**config.mk**
```make
export PLATFORM = ihp-sg13g2
export DESIGN_NAME = fetch_stage_flat
export DESIGN_NICKNAME = d
export VERILOG_FILES = /design/src/rtl/fetch_pkg.sv /design/src/rtl/fetch_stage_if.sv /design/src/rtl/pc_unit.sv /design/src/rtl/fetch_stage.sv /design/src/flat_wrapper.sv
export SDC_FILE = /design/constraint.sdc
export NUM_CORES = 1
export LEC_CHECK = 0
export ABC_AREA = 1
export BUFFER_PORTS_ARGS = -buffer_cell sg13g2_buf_1
export CAP_MARGIN = 25
export CORE_MARGIN = 20
export CORE_UTILIZATION = 54
export DETAILED_ROUTE_END_ITERATION = 10
export HOLD_SLACK_MARGIN = 0.02
export PLACE_DENSITY = 0.79
export SYNTH_ARGS = -nofsm -noshare
export SYNTH_HDL_FRONTEND = slang
export SYNTH_HIERARCHICAL = 1
export SYNTH_SLANG_ARGS = --single-unit
```
**constraint.sdc**
```tcl
create_clock -name clk -period 2.7 [get_ports clk]
set_input_delay 0.54 -clock clk [delete_from_list [all_inputs] [get_ports clk]]
set_output_delay 0.54 -clock clk [all_outputs]
set_load 0.02 [all_outputs]
```
**src/rtl/fetch_pkg.sv**
```systemverilog
// Shared types and constants for the instruction-fetch stage.
package fetch_pkg;

   // Fetch controller states
   typedef enum logic [0:0] {
      FETCH     = 1'b0,
      MISS_WAIT = 1'b1
   } fetch_state_t;

   // Next-PC source selection
   typedef enum logic [1:0] {
      PC_HOLD   = 2'd0,
      PC_INC    = 2'd1,
      PC_TARGET = 2'd2,
      PC_PEND   = 2'd3
   } pc_sel_t;

   // Fetch/decode register update selection
   typedef enum logic [1:0] {
      OUT_HOLD   = 2'd0,
      OUT_LOAD   = 2'd1,
      OUT_BUBBLE = 2'd2
   } out_sel_t;

   localparam logic [31:0] NOP_INSTR   = 32'h0000_0000;
   localparam logic [31:0] INSTR_BYTES = 32'd4;

   // Instructions are word aligned: the two low address bits never reach the PC
   function automatic logic [31:0] word_align(input logic [31:0] addr);
      return addr & 32'hFFFF_FFFC;
   endfunction

endpackage

```
**src/rtl/fetch_stage_if.sv**
```systemverilog
// Instruction-cache lookup bus between the fetch stage (master) and the cache (slave).
interface fetch_stage_if;
   logic        icache_req;
   logic [31:0] icache_addr;
   logic        icache_hit;
   logic [31:0] icache_data;
   logic        icache_fill_done;

   modport master (
      output icache_req,
      output icache_addr,
      input  icache_hit,
      input  icache_data,
      input  icache_fill_done
   );

   modport slave (
      input  icache_req,
      input  icache_addr,
      output icache_hit,
      output icache_data,
      output icache_fill_done
   );
endinterface

```
**src/rtl/pc_unit.sv**
```systemverilog
// Program counter, next-PC mux and the redirect that waits out an in-flight cache fill.
module pc_unit
   import fetch_pkg::*;
#(
   parameter logic [31:0] RESET_PC = 32'h0000_0000
) (
   input  logic        clk,
   input  logic        reset,
   input  pc_sel_t     pc_sel,
   input  logic [31:0] branch_target,
   input  logic        latch_redir,
   input  logic        clr_pend,
   output logic [31:0] pc,
   output logic [31:0] pc_plus4,
   output logic        redir_pend
);

   logic [31:0] redir_tgt;

   // PC+4 wraps modulo 2^32 without any flag
   assign pc_plus4 = pc + INSTR_BYTES;

   // PC register: hold, advance, take a live redirect, or take the parked one
   always_ff @(posedge clk) begin
      if (reset) begin
         pc <= RESET_PC;
      end else begin
         case (pc_sel)
            PC_HOLD:   pc <= pc;
            PC_INC:    pc <= pc_plus4;
            PC_TARGET: pc <= word_align(branch_target);
            PC_PEND:   pc <= redir_tgt;
            default:   pc <= pc;
         endcase
      end
   end

   // Parked redirect: the newest target overwrites any older one
   always_ff @(posedge clk) begin
      if (reset) begin
         redir_tgt  <= 32'h0000_0000;
         redir_pend <= 1'b0;
      end else if (latch_redir) begin
         redir_tgt  <= word_align(branch_target);
         redir_pend <= 1'b1;
      end else if (clr_pend) begin
         redir_tgt  <= redir_tgt;
         redir_pend <= 1'b0;
      end else begin
         redir_tgt  <= redir_tgt;
         redir_pend <= redir_pend;
      end
   end

endmodule

```
**src/rtl/fetch_stage.sv**
```systemverilog
// Instruction-fetch stage: miss FSM, redirect handling and the fetch/decode register.
module fetch_stage
   import fetch_pkg::*;
#(
   parameter logic [31:0] RESET_PC = 32'h0000_0000
) (
   input  logic          clk,
   input  logic          reset,
   input  logic          EN_REG,
   input  logic          branch_taken,
   input  logic [31:0]   branch_target,
   fetch_stage_if.master icache,
   output logic [31:0]   instruction,
   output logic [31:0]   PCNEXT,
   output logic          instr_valid,
   output logic          flush,
   output logic          block_pipe_instr_cache
);

   fetch_state_t state;
   fetch_state_t state_next;
   pc_sel_t      pc_sel;
   out_sel_t     out_sel;
   logic         flush_next;
   logic         latch_redir;
   logic         clr_pend;
   logic [31:0]  pc;
   logic [31:0]  pc_plus4;
   logic         redir_pend;

   pc_unit #(.RESET_PC(RESET_PC)) u_pc_unit (
      .clk           (clk),
      .reset         (reset),
      .pc_sel        (pc_sel),
      .branch_target (branch_target),
      .latch_redir   (latch_redir),
      .clr_pend      (clr_pend),
      .pc            (pc),
      .pc_plus4      (pc_plus4),
      .redir_pend    (redir_pend)
   );

   // Lookup is issued only while not waiting on a fill; stall is seen in the detect cycle
   assign icache.icache_req     = (state == FETCH);
   assign icache.icache_addr    = pc;
   assign block_pipe_instr_cache = ((state == FETCH) && !icache.icache_hit) || (state == MISS_WAIT);

   // FSM state register
   always_ff @(posedge clk) begin
      if (reset) begin
         state <= FETCH;
      end else begin
         state <= state_next;
      end
   end

   // Next state and datapath control; redirect outranks the EN_REG hold
   always_comb begin
      state_next  = state;
      pc_sel      = PC_HOLD;
      out_sel     = OUT_HOLD;
      flush_next  = 1'b0;
      latch_redir = 1'b0;
      clr_pend    = 1'b0;
      case (state)
         FETCH: begin
            if (branch_taken) begin
               // Wrong-path lookup of this cycle is discarded
               pc_sel     = PC_TARGET;
               out_sel    = OUT_BUBBLE;
               flush_next = 1'b1;
            end else if (!icache.icache_hit) begin
               state_next = MISS_WAIT;
               out_sel    = EN_REG ? OUT_BUBBLE : OUT_HOLD;
            end else if (EN_REG) begin
               pc_sel  = PC_INC;
               out_sel = OUT_LOAD;
            end else begin
               pc_sel  = PC_HOLD;
               out_sel = OUT_HOLD;
            end
         end
         MISS_WAIT: begin
            if (branch_taken) begin
               flush_next = 1'b1;
               out_sel    = OUT_BUBBLE;
               if (icache.icache_fill_done) begin
                  // Redirect coinciding with fill completion is the newest: take it directly
                  pc_sel     = PC_TARGET;
                  clr_pend   = 1'b1;
                  state_next = FETCH;
               end else begin
                  latch_redir = 1'b1;
               end
            end else begin
               out_sel = EN_REG ? OUT_BUBBLE : OUT_HOLD;
               if (icache.icache_fill_done) begin
                  state_next = FETCH;
                  if (redir_pend) begin
                     pc_sel   = PC_PEND;
                     clr_pend = 1'b1;
                  end else begin
                     pc_sel = PC_HOLD;
                  end
               end else begin
                  state_next = MISS_WAIT;
               end
            end
         end
         default: begin
            state_next = FETCH;
         end
      endcase
   end

   // Fetch/decode pipeline register; flush is a one-cycle pulse regardless of EN_REG
   always_ff @(posedge clk) begin
      if (reset) begin
         instruction <= NOP_INSTR;
         PCNEXT      <= 32'h0000_0000;
         instr_valid <= 1'b0;
         flush       <= 1'b0;
      end else begin
         flush <= flush_next;
         case (out_sel)
            OUT_LOAD: begin
               instruction <= icache.icache_data;
               PCNEXT      <= pc_plus4;
               instr_valid <= 1'b1;
            end
            OUT_BUBBLE: begin
               instruction <= NOP_INSTR;
               PCNEXT      <= 32'h0000_0000;
               instr_valid <= 1'b0;
            end
            default: begin
               instruction <= instruction;
               PCNEXT      <= PCNEXT;
               instr_valid <= instr_valid;
            end
         endcase
      end
   end

endmodule
```
**src/flat_wrapper.sv**
```systemverilog
// flat-port wrapper written by rule: the top's interface ports become plain ports
module fetch_stage_flat import fetch_pkg::*;
#(
   parameter logic [31:0] RESET_PC = 32'h0000_0000
)
  (clk, reset, EN_REG, branch_taken, branch_target, instruction, PCNEXT, instr_valid, flush, block_pipe_instr_cache, icache_icache_req, icache_icache_addr, icache_icache_hit, icache_icache_data, icache_icache_fill_done);
  fetch_stage_if icache_i ();
  input  logic clk;
  input  logic reset;
  input  logic EN_REG;
  input  logic branch_taken;
  input  logic [31:0] branch_target;
  output logic [31:0] instruction;
  output logic [31:0] PCNEXT;
  output logic instr_valid;
  output logic flush;
  output logic block_pipe_instr_cache;
  output wire logic [$bits(icache_i.icache_req)-1:0] icache_icache_req;
  output wire logic [$bits(icache_i.icache_addr)-1:0] icache_icache_addr;
  input wire logic [$bits(icache_i.icache_hit)-1:0] icache_icache_hit;
  input wire logic [$bits(icache_i.icache_data)-1:0] icache_icache_data;
  input wire logic [$bits(icache_i.icache_fill_done)-1:0] icache_icache_fill_done;
  assign icache_icache_req = icache_i.icache_req;
  assign icache_icache_addr = icache_i.icache_addr;
  assign icache_i.icache_hit = icache_icache_hit;
  assign icache_i.icache_data = icache_icache_data;
  assign icache_i.icache_fill_done = icache_icache_fill_done;
  fetch_stage #(.RESET_PC(RESET_PC)) u_core (.clk(clk), .reset(reset), .EN_REG(EN_REG), .branch_taken(branch_taken), .branch_target(branch_target), .icache(icache_i), .instruction(instruction), .PCNEXT(PCNEXT), .instr_valid(instr_valid), .flush(flush), .block_pipe_instr_cache(block_pipe_instr_cache));
endmodule
```
# Word level (Yosys, flattened, before mapping)
# Index checks and enable logic that the tools add are counted.
totals:
  regBits: 130
  in_bits: 70
  word_cells: 52
op_classes:
  addsub: 1
  n_eq_ne: 5
  n_reduce_logical: 6
  bitwise: 1
  muxes: 31
ops:
  columns: ["cell", "count"]
  rows:
  - ["32-bit case mux with 2 select lines", 2]
  - ["32-bit case mux with 3 select lines", 1]
  - ["32-bit by 3-bit adder with 32-bit output (second input constant)", 1]
  - ["2-bit 2-to-1 mux", 10]
  - ["1-bit 2-to-1 mux", 14]
  - ["2-bit case mux with 2 select lines", 2]
  - ["2-bit equality test (second input constant)", 3]
  - ["2-bit by 1-bit equality test with 1-bit output (second input constant)", 2]
  - ["1-bit case mux with 2 select lines", 2]
  - ["2-bit nonzero test", 2]
  - ["2-bit logical NOT", 1]
  - ["1-bit logical AND", 1]
  - ["1-bit logical NOT", 1]
  - ["1-bit logical OR", 1]
  - ["1-bit NOT", 1]

# Longest topological paths before layout
# Gate-level depths: netlist of run 1.
depth:
  ltp_word: 6
  mapped_depth: 13

# Hierarchy
# The synthesis of run 1 kept the hierarchy.
modules_own_cells:
  columns: ["module", "seq_area_each_um2", "instances", "area_each_um2", "cells_per_inst"]
  rows:
  - ["pc_unit", 2988.3, 1, 6019.6, 392]
  - ["fetch_stage", 3282.2, 1, 5521.2, 310]

# Worst setup path after synthesis of run 1
# OpenSTA, ideal clock, no wires.
synth_path:
  path_type: "register -> register"
  from: "reg u_core.u_pc_unit.pc[3]"
  to: "reg u_core.PCNEXT[30]"
  arrival_ns: 2.041
  synth_period_minus_slack_ns: 2.167
  stages_incl_launch_ff: 14
  path_slack_ns: 0.533
  path_cell_list: "dfrbpq_1 -> nand3_1 -> nor3_2 -> nand4_1 -> nor3_2 -> nand4_1 -> nor3_2 -> nand4_1 -> nor3_2 -> nand3_1 -> nand2b_1 -> and2_1 -> nand3_1 -> a21oi_1"
synth_between:
  elab_chain_cells: 2
synth_rtl:
  columns: ["item", "line_no", "text"]
  rows:
  - ["start, declared", "pc_unit.sv:13", "output logic [31:0] pc,"]
  - ["start signal, assigned", "pc_unit.sv:29", "PC_HOLD: pc <= pc;"]
  - ["start signal, assigned", "pc_unit.sv:30", "PC_INC: pc <= pc_plus4;"]
  - ["start signal, assigned", "pc_unit.sv:31", "PC_TARGET: pc <= word_align(branch_target);"]
  - ["32-bit by 3-bit adder with 32-bit output", "pc_unit.sv:21", "assign pc_plus4 = pc + INSTR_BYTES;"]
  - ["net u_core.pc_plus4[30]", "fetch_stage.sv:28", "logic [31:0] pc_plus4;"]
  - ["32-bit case mux with 2 select lines", "fetch_stage.sv:125", "case (out_sel)"]
  - ["end signal, assigned", "fetch_stage.sv:128", "PCNEXT <= pc_plus4;"]
  - ["end, declared", "fetch_stage.sv:14", "output logic [31:0] PCNEXT,"]
# The timed path passes the listed nets, and every way through them passes these cells.
# A chain may end at the register's enable or synchronous reset.

# Final worst setup path of run 1
# Same ends and word-level chain as after synthesis.

==> run metrics, run 1 <==
Critical Path Most Common Cell=nor3_2; Vias/cell=5.52; ANT cells=0; maximum vdd drop=between 6 and 7 mV; syn avg cell area=around 16 sq um; CP Cell Sequence=nand3_1, nor3_2, nand4_1, nor3_2, nand4_1, buf_2, nor3_2, nand4_1, nor3_2, nand3_1, nand2b_1, and2_1, nand3_1, a21oi_1; DP Wirelength=20,100 um; post-route cell area=about 0.015 sq mm; overall track demand over capacity in global routing=between 9 and 10%; reg2reg start=u_core/u_pc_unit/pc[3]; critical path startpoint category=flip-flop; WP buf/inv=1; Starting Density=between 50% and 60%; clock buffer count from CTS=49; routed length per instance=24.0 um; Fmax=just over 400 MHz; initial drt markers=about 350; pin count of the biggest net entering global routing=17; GRT Residual Overflow=0; synth-to-layout area growth=30.9%; area of the core=0.0204 sq mm; FILL cells=933; die area=~0.035 sq mm; first-pass GRT wire length=~39,000 um; Yosys warnings=5; Sink Count=about 130; crit path max fanout=5; crit share post-route=90.1%; commonest non-fill, non-tap cells in the layout=buf_1 (247), dfrbpq_1 (128), tiehi (128); minimum clock period=between 2000 and 2500 ps; Synth Register Bits=between 100 and 150; required time worst endpoint=between 2000 and 3000 ps; Syn Inst Count=702; CTS tree=built; Primary FF master, synth=dfrbpq_1; max-cap viol count=0; Final #Nets=between 1,000 and 1,500; vias in the first global route=6,019; Setup CP Type=flip-flop to flip-flop; FF-to-FF setup slack=roughly 270 ps; Slew Viols, Final=0; Post-CTS Hold Buffers=0; worst hold path class=flip-flop to flip-flop; unrepaired setup endpoints after global routing=false; reg2reg path depth=14; die width=186 um; max-fanout violation count=1; Worst-Skew Late Latency=370 ps; RR Endpoint=u_core/PCNEXT[30]; delay-heaviest family, CP=simple AND/OR/NAND/NOR gates; deepest clock path buffer count=3; Tapcells=0; CP Capture Point=u_core/PCNEXT[30]; CTS Root Cell=buf_8; total number of vias=roughly 5,900; CP startpoint=u_core/u_pc_unit/pc[3]; Crit path depth=14; setup TNS=0 ps; commonest non-fill, non-tap cell in the layout=buf_1; 1st-pass router iterations=6; FP Rows=37; PwrDens=about 370 mW/mm^2; crit end category=flip-flop; slowest cell delay on critical path=roughly 240 ps; Final Hold Fails=0; leakage power=between 400 and 500 nW; CP Data Arrival Time=2670 ps; H-Tree Depth=5; sequential share of the synthesized area=54.3%; die extent in y=186 um; Total Wirelength=around 26,000 um; slew at the pin with the worst max-slew slack=about 340 ps; number of port buffers=165; setup bufs post-CTS=0; Slowest cell on crit path=nand4_1; layout cell share with drive strength beyond 1=roughly 5.5%; antenna viol nets, final=0; Clock Pin Slew Worst Setup and Hold Paths=20 ps; Synth Cell Area=0.0115 sq mm; Synth cell types=25; initial antenna violation count=0; final core area utilization=roughly three quarters; final setup skew=12.3 ps; status=finished with violations; count of cells resized by post-cts repair=0; # IOs=between 150 and 200; setup violators final=0; failing checks=max-fanout violations; dpl cell area=0.0136 sq mm; DRC=0; relative slew slack=86.4%; RD Place Congestion=approximately 0.53
worst min path at each step:
| stage | from | endpoint | cells past startpoint |
|---|---|---|---|
| 2_1_floorplan | u_core/u_pc_unit/redir_tgt[27] | u_core/u_pc_unit/redir_tgt[27] | 2 |
| 3_3_place_gp | u_core/u_pc_unit/redir_tgt[29] | u_core/u_pc_unit/redir_tgt[29] | 2 |
| 3_5_place_dp | u_core/PCNEXT[12] | u_core/PCNEXT[12] | 2 |
| 4_1_cts | u_core/PCNEXT[24] | u_core/PCNEXT[24] | 2 |
| 5_1_grt | u_core/instruction[5] | u_core/instruction[5] | 2 |
| 6_report | u_core/instruction[6] | u_core/instruction[6] | 2 |
power breakdown:
part	switching, W	total [W]	internal [W]
logic	0.000256	0.000365	0.000109
registers	0.0000377	0.00270	0.00266
clock network	0.000704	0.00246	0.00175
cell usage after synthesis (3+ instances only):
library cell,count,area (sq um)
a22oi_1,14,152
dfrbpq_1,128,6270
a221oi_1,33,479
buf_1,34,247
nand2b_1,3,27.2
xnor2_1,20,290
buf_2,11,99.8
buf_8,14,330
nor2_1,21,152
inv_1,64,348
nor3_2,4,65.3
o21ai_1,46,417
nand3_1,72,653
a21oi_1,123,1120
nand2_1,97,704
nand4_1,4,43.5
cell type report:
class	instances	area, sq um	area share (%)
timing repair buffer	248	1800	11.9
clock buffer	49	1500	9.96
tie	132	958	6.34
multi-input combinational	448	4220	28.0
inverter	64	348	2.31
sequential	128	6270	41.5
cells by family after synthesis:
family                    after synthesis  synth area share, %
other                                   3                0.189
DFF                                   128                 54.3
xor gates and xnor gates               22                 2.77
and+or+nand+nor                       209                 15.0
buffers and inverters                 123                 8.88
AOI/OAI and AO/OA                     217                 18.9
registers in the layout, summed over array words and instances, names as in the netlist:
name / flops
u_core/instruction: 32
u_core/u_pc_unit/pc: 30
u_core/instr_valid: 1
u_core/u_pc_unit/redir_tgt: 30
u_core/flush: 1
u_core/PCNEXT: 32
u_core/state: 1
u_core/u_pc_unit/redir_pend: 1
metal layers:
layer | vias up | part of all wire (%) | GRT usage, % | wire length, um
Metal1 | 3121 | - | - | -
Metal2 | 2634 | 53 | 25.2 | 13600
Metal3 | 144 | 44 | 15.2 | 11300
Metal4 | 0 | 2.8 | 0 | 718
Metal5 | - | 0 | 0 | 0
worst min-delay path, cell delays in order (launching register included):
cell,delay (ps)
dfrbpq_1,170
nand2_1,40
a21oi_1,50
stage by stage:
stage               power, W  setup slack, ps  cells  hold slack, ps
floorplan            0.00296              533    831             276
CTS                  0.00553              206   1066             303
finish               0.00552              266   1069             300
global route         0.00568             69.7   1069             313
detailed placement   0.00308              215   1017             296
global placement     0.00307              312   1017             287
No activity file was read; power rests on OpenSTA's default activity.
==> run 2: changes to the inputs <==
Settings changed: PLACE_DENSITY 0.79 to 0.82.
==> run 2 against run 1 <==
- the flow still finishes with violations (max-fanout violations)
- final area about the same
- sequential share of layout area hardly changed
- routed wire length up 1.8%
==> run metrics, run 2 (synthesis gave the netlist of run 1 again) <==
Final #Nets=1,143 (+0.18%); total number of vias=5,939 (+0.68%); 1st-pass router iterations=4 (-2); Hold WS=298 ps (-1.83 ps); vias in the first global route=6,013 (-0.10%); required time worst endpoint=2930 ps (about the same); minimum clock period=2420 ps (-10.9 ps); FILL cells=941 (+0.86%); WL Metal2=13,500 um (-0.66%); ANT cells=0 (unchanged); Setup CP Type=flip-flop to flip-flop; crit end category=flip-flop; pin count of the biggest net entering global routing=17 (unchanged); count of cells resized by post-cts repair=0 (unchanged); crit path max fanout=5 (unchanged); setup TNS=0 ps (unchanged); CP Data Arrival Time=2650 ps (-20 ps); dpl cell area=0.0136 sq mm (+0.16%); PwrDens=365 mW/mm^2 (-0.31%); post-route cell area=0.0151 sq mm (about the same); initial antenna violation count=0 (unchanged); clock buffer count from CTS=49 (unchanged); initial drt markers=308 (-12%); die area=0.0347 sq mm (unchanged); leakage power=416 nW (+0.24%); setup bufs post-CTS=0 (unchanged); Clock Pin Slew Worst Setup and Hold Paths=20 ps (about the same); RD Place Congestion=0.510 (-3.5%); overall track demand over capacity in global routing=10.1% (+0.27 points); CTS tree=built; Vias/cell=5.55 (+0.49%); DP Worst Slack=333 ps (+119 ps); synth-to-layout area growth=31.0% (about the same); H-Tree Depth=5 (unchanged); slew at the pin with the worst max-slew slack=553 ps (+212 ps); relative slew slack=78.0% (-8.4 points); final setup skew=4.15 ps (-8.20 ps); first-pass GRT wire length=39,600 um (+1.8%); area of the core=0.0204 sq mm (unchanged); FP Rows=37 (unchanged); Final Hold Fails=0 (unchanged); maximum vdd drop=3.61 mV (-41%); Fmax=413 MHz (+0.45%); setup slack after layout=277 ps (+10.9 ps); Slew Viols, Final=0 (unchanged); final core area utilization=74.1% (about the same); crit share post-route=89.7% (-0.40 points); commonest non-fill, non-tap cell in the layout=buf_1; layout cell share with drive strength beyond 1=5.51% (-0.010 points); WL Metal4=930 um (+30%); CTS Root Cell=buf_8; antenna viol nets, final=0 (unchanged); max-fanout violation count=1 (unchanged); # IOs=170 (unchanged); number of port buffers=165 (unchanged); routed length per instance=24.4 um (+1.6%); commonest non-fill, non-tap cells in the layout=buf_1 (249), dfrbpq_1 (128), tiehi (128); failing checks=max-fanout violations; die width=186 um (unchanged); Total Wirelength=26,100 um (+1.8%); DRC=0 (unchanged); Tapcells=0 (unchanged); Starting Density=56.6% (unchanged); setup violators final=0 (unchanged); die extent in y=186 um (unchanged); unrepaired setup endpoints after global routing=false; critical path startpoint category=flip-flop; GRT Residual Overflow=0 (unchanged); status=finished with violations; hold path depth=2 (unchanged); biggest regs=u_core/PCNEXT (32), u_core/instruction (32); DP Wirelength=20,500 um (+1.6%); reg2reg path depth=13 (-1); deepest clock path buffer count=3 (unchanged); Metal3 WL post-DR=11,600 um (+2.9%); Post-CTS Hold Buffers=0 (unchanged); Worst-Skew Late Latency=360 ps (about the same); max-cap viol count=0 (unchanged); Sink Count=128 (unchanged); worst hold path class=flip-flop to flip-flop
==> run 2: cell type report <==
class | count | area, sq um | area share [%]
tie | 132 | 958 | 6.34
sequential | 128 | 6270 | 41.5
clock buffer | 49 | 1500 | 9.95
multi-input combinational | 448 | 4220 | 27.9
timing repair buffer | 250 | 1820 | 12.0
inverter | 64 | 348 | 2.30
==> run 2: report_power, final <==
part | total (W) | internal (W) | switching [W]
Clock | 0.00244 | 0.00175 | 0.000687
Sequential | 0.00270 | 0.00266 | 0.0000378
Combinational | 0.000371 | 0.000110 | 0.000261
Total | 0.00551 | 0.00453 | 0.000985
==> run 2: worst paths after layout <==
kind / endpoint / from / slack, ps
worst max-delay path: u_core/PCNEXT[31] / u_core/u_pc_unit/pc[3] / 280
worst max register to register: u_core/PCNEXT[31] / u_core/u_pc_unit/pc[3] / 280
worst min-delay path: u_core/u_pc_unit/redir_tgt[29] / u_core/u_pc_unit/redir_tgt[29] / 300
worst min register to register: u_core/u_pc_unit/redir_tgt[29] / u_core/u_pc_unit/redir_tgt[29] / 300
==> run 2: critical path: stages (launching register included) <==
cell	delay (ps)
dfrbpq_1	230
nand3_1	170
nor3_2	180
nand4_1	250
nor3_2	200
nand4_1	140
buf_2	120
nor3_2	90
nand4_1	200
nor3_2	230
nand4_1	180
nand2_2	90
nand3_1	130
a21oi_1	100
==> run 2: layer usage <==
metal   share of wire (%)  global-route usage, %  vias to the layer above
Metal3                 45                   15.8                      170
Metal1                  -                      -                     3131
Metal2                 52                   25.4                     2638
Metal4                3.6                  0.248                        0
Metal5                  0                      0                        -
==> run 2: per-stage QoR <==
step	instances	power, W
4_1_cts	1069	0.00552
5_1_grt	1071	0.00567
3_3_place_gp	1020	0.00307
6_report	1071	0.00551
2_1_floorplan	831	0.00296
3_5_place_dp	1020	0.00308
==> run 3: changes to the inputs <==
Settings changed: CORE_UTILIZATION 54 to 52, HOLD_SLACK_MARGIN 0.02 to default, PLACE_DENSITY 0.82 to 0.79.
==> run 3 against run 2 <==
- clock skew is essentially flat
- highest routed layer unchanged
- largest cell class unchanged
- the run still ends with max-fanout violations unresolved
- count of clock-buffer cells in the layout unchanged
- final area shrank 0.19%
- critical path depth did not move
- combinational power is essentially flat
- core utilization down 3.5 points
==> run metrics, run 3 (synthesis gave the netlist of run 1 again) <==
DP Worst Slack=318 ps (-15.3 ps); biggest regs=u_core/PCNEXT (32), u_core/instruction (32); Setup CP Type=flip-flop to flip-flop; PwrDens=365 mW/mm^2 (+0.10%); maximum vdd drop=11.2 mV (+210%); Overall Power=0.00551 W (about the same); Worst-Skew Late Latency=360 ps (about the same); CP Data Arrival Time=2670 ps (+20 ps); DRC=0 (unchanged); Starting Density=54.0% (-2.6 points); die width=189 um (+1.5%); CTS tree=built; unrepaired setup endpoints after global routing=false; FP Rows=38 (+2.7%); setup TNS=0 ps (unchanged); Clock Pin Slew Worst Setup and Hold Paths=20 ps (about the same); Final Hold Fails=0 (unchanged); die area=0.0357 sq mm (+3.0%); Total Wirelength=25,700 um (-1.7%); first-pass GRT wire length=39,200 um (-1.1%); initial antenna violation count=0 (unchanged); layout cell share with drive strength beyond 1=5.53% (+0.021 points); commonest non-fill, non-tap cells in the layout=buf_1 (245), dfrbpq_1 (128), tiehi (128); Final #Nets=1,139 (-0.35%); overall track demand over capacity in global routing=9.51% (-0.58 points); GRT Residual Overflow=0 (unchanged); setup bufs post-CTS=0 (unchanged); crit share post-route=90.1% (+0.41 points); critical path startpoint category=flip-flop; max-fanout violation count=1 (unchanged); count of cells resized by post-cts repair=0 (unchanged); die extent in y=189 um (+1.5%); worst hold path class=flip-flop to flip-flop; RD Place Congestion=0.564 (+11%); crit path max fanout=5 (unchanged); Fmax=411 MHz (-0.45%); synth-to-layout area growth=30.8%; relative slew slack=86.9% (+9.0 points); setup violators final=0 (unchanged); pin count of the biggest net entering global routing=17 (unchanged); initial drt markers=340 (+10%); required time worst endpoint=2940 ps (about the same); routed length per instance=24.1 um (-1.3%); area of the core=0.0214 sq mm (+4.7%); ANT cells=0 (unchanged); CTS Root Cell=buf_8; setup slack after layout=266 ps (-11.0 ps); # IOs=170 (unchanged); leakage power=474 nW (+14%); Sink Count=128 (unchanged); clock buffer count from CTS=49 (unchanged); FF-to-FF setup slack=270 ps (about the same); failing checks=max-fanout violations; vias in the first global route=5,960 (-0.88%); hold path depth=2 (unchanged); Vias/cell=5.50 (-0.84%); max-cap viol count=0 (unchanged); H-Tree Depth=5 (unchanged); Post-CTS Hold Buffers=0 (unchanged); number of port buffers=165 (unchanged); minimum clock period=2430 ps (+11.0 ps); crit end category=flip-flop; deepest clock path buffer count=3 (unchanged); 1st-pass router iterations=4 (unchanged); status=finished with violations; final setup skew=4.41 ps (+0.261 ps); Slew Viols, Final=0 (unchanged); reg2reg path depth=13 (unchanged); Tapcells=0 (unchanged); slew at the pin with the worst max-slew slack=328 ps (-225 ps); commonest non-fill, non-tap cell in the layout=buf_1; total number of vias=5,867 (-1.2%); antenna viol nets, final=0 (unchanged); DP Wirelength=20,400 um (-0.37%)
## run 3: layout make-up
class                   count  area [sq um]
multi-input cells         448          4220
repair buffers            246          1790
clock buffers              49          1500
fillers                  1019          6280
inverters                  64           348
flip-flops and latches    128          6270
tie cells                 132           958
## run 3: path summary, 6_finish.rpt
| check | startpoint | end |
|---|---|---|
| min | u_core/u_pc_unit/redir_tgt[29] | u_core/u_pc_unit/redir_tgt[29] |
| max | u_core/u_pc_unit/pc[3] | u_core/PCNEXT[31] |
| min reg2reg | u_core/u_pc_unit/redir_tgt[29] | u_core/u_pc_unit/redir_tgt[29] |
| max reg2reg | u_core/u_pc_unit/pc[3] | u_core/PCNEXT[31] |
## run 3: routing by layer
metal | GRT usage [%] | routed length (um) | vias to the layer above
Metal1 | - | - | 3118
Metal2 | 23.4 | 12900 | 2587
Metal3 | 15.4 | 11700 | 162
Metal4 | 0.162 | 1070 | 0
Metal5 | 0 | 0 | -
## run 3: metrics by stage
step,cell area (sq um),utilization (%),cells,hold slack [ps]
floorplan,12500,-,831,276
global placement,13600,63.6,1018,290
detailed placement,13600,63.6,1018,295
CTS,15100,70.6,1067,302
global route,15100,70.6,1067,313
finish,15100,70.6,1067,299
## run 3: where the power goes
part           internal (W)  switching, W  total (W)
clock network       0.00175      0.000685    0.00244
registers           0.00266     0.0000377    0.00270
logic              0.000110      0.000258   0.000368
## run 3: critical path, stage by stage (launching register included)
cell      delay (ps)
dfrbpq_1         230
nand3_1          170
nor3_2           160
nand4_1          230
nor3_2           190
nand4_1          280
nor3_2           140
nand4_1          210
nor3_2           240
nand3_1          170
nand2_1           80
nand2_2           80
nand3_1           70
a21oi_1           60
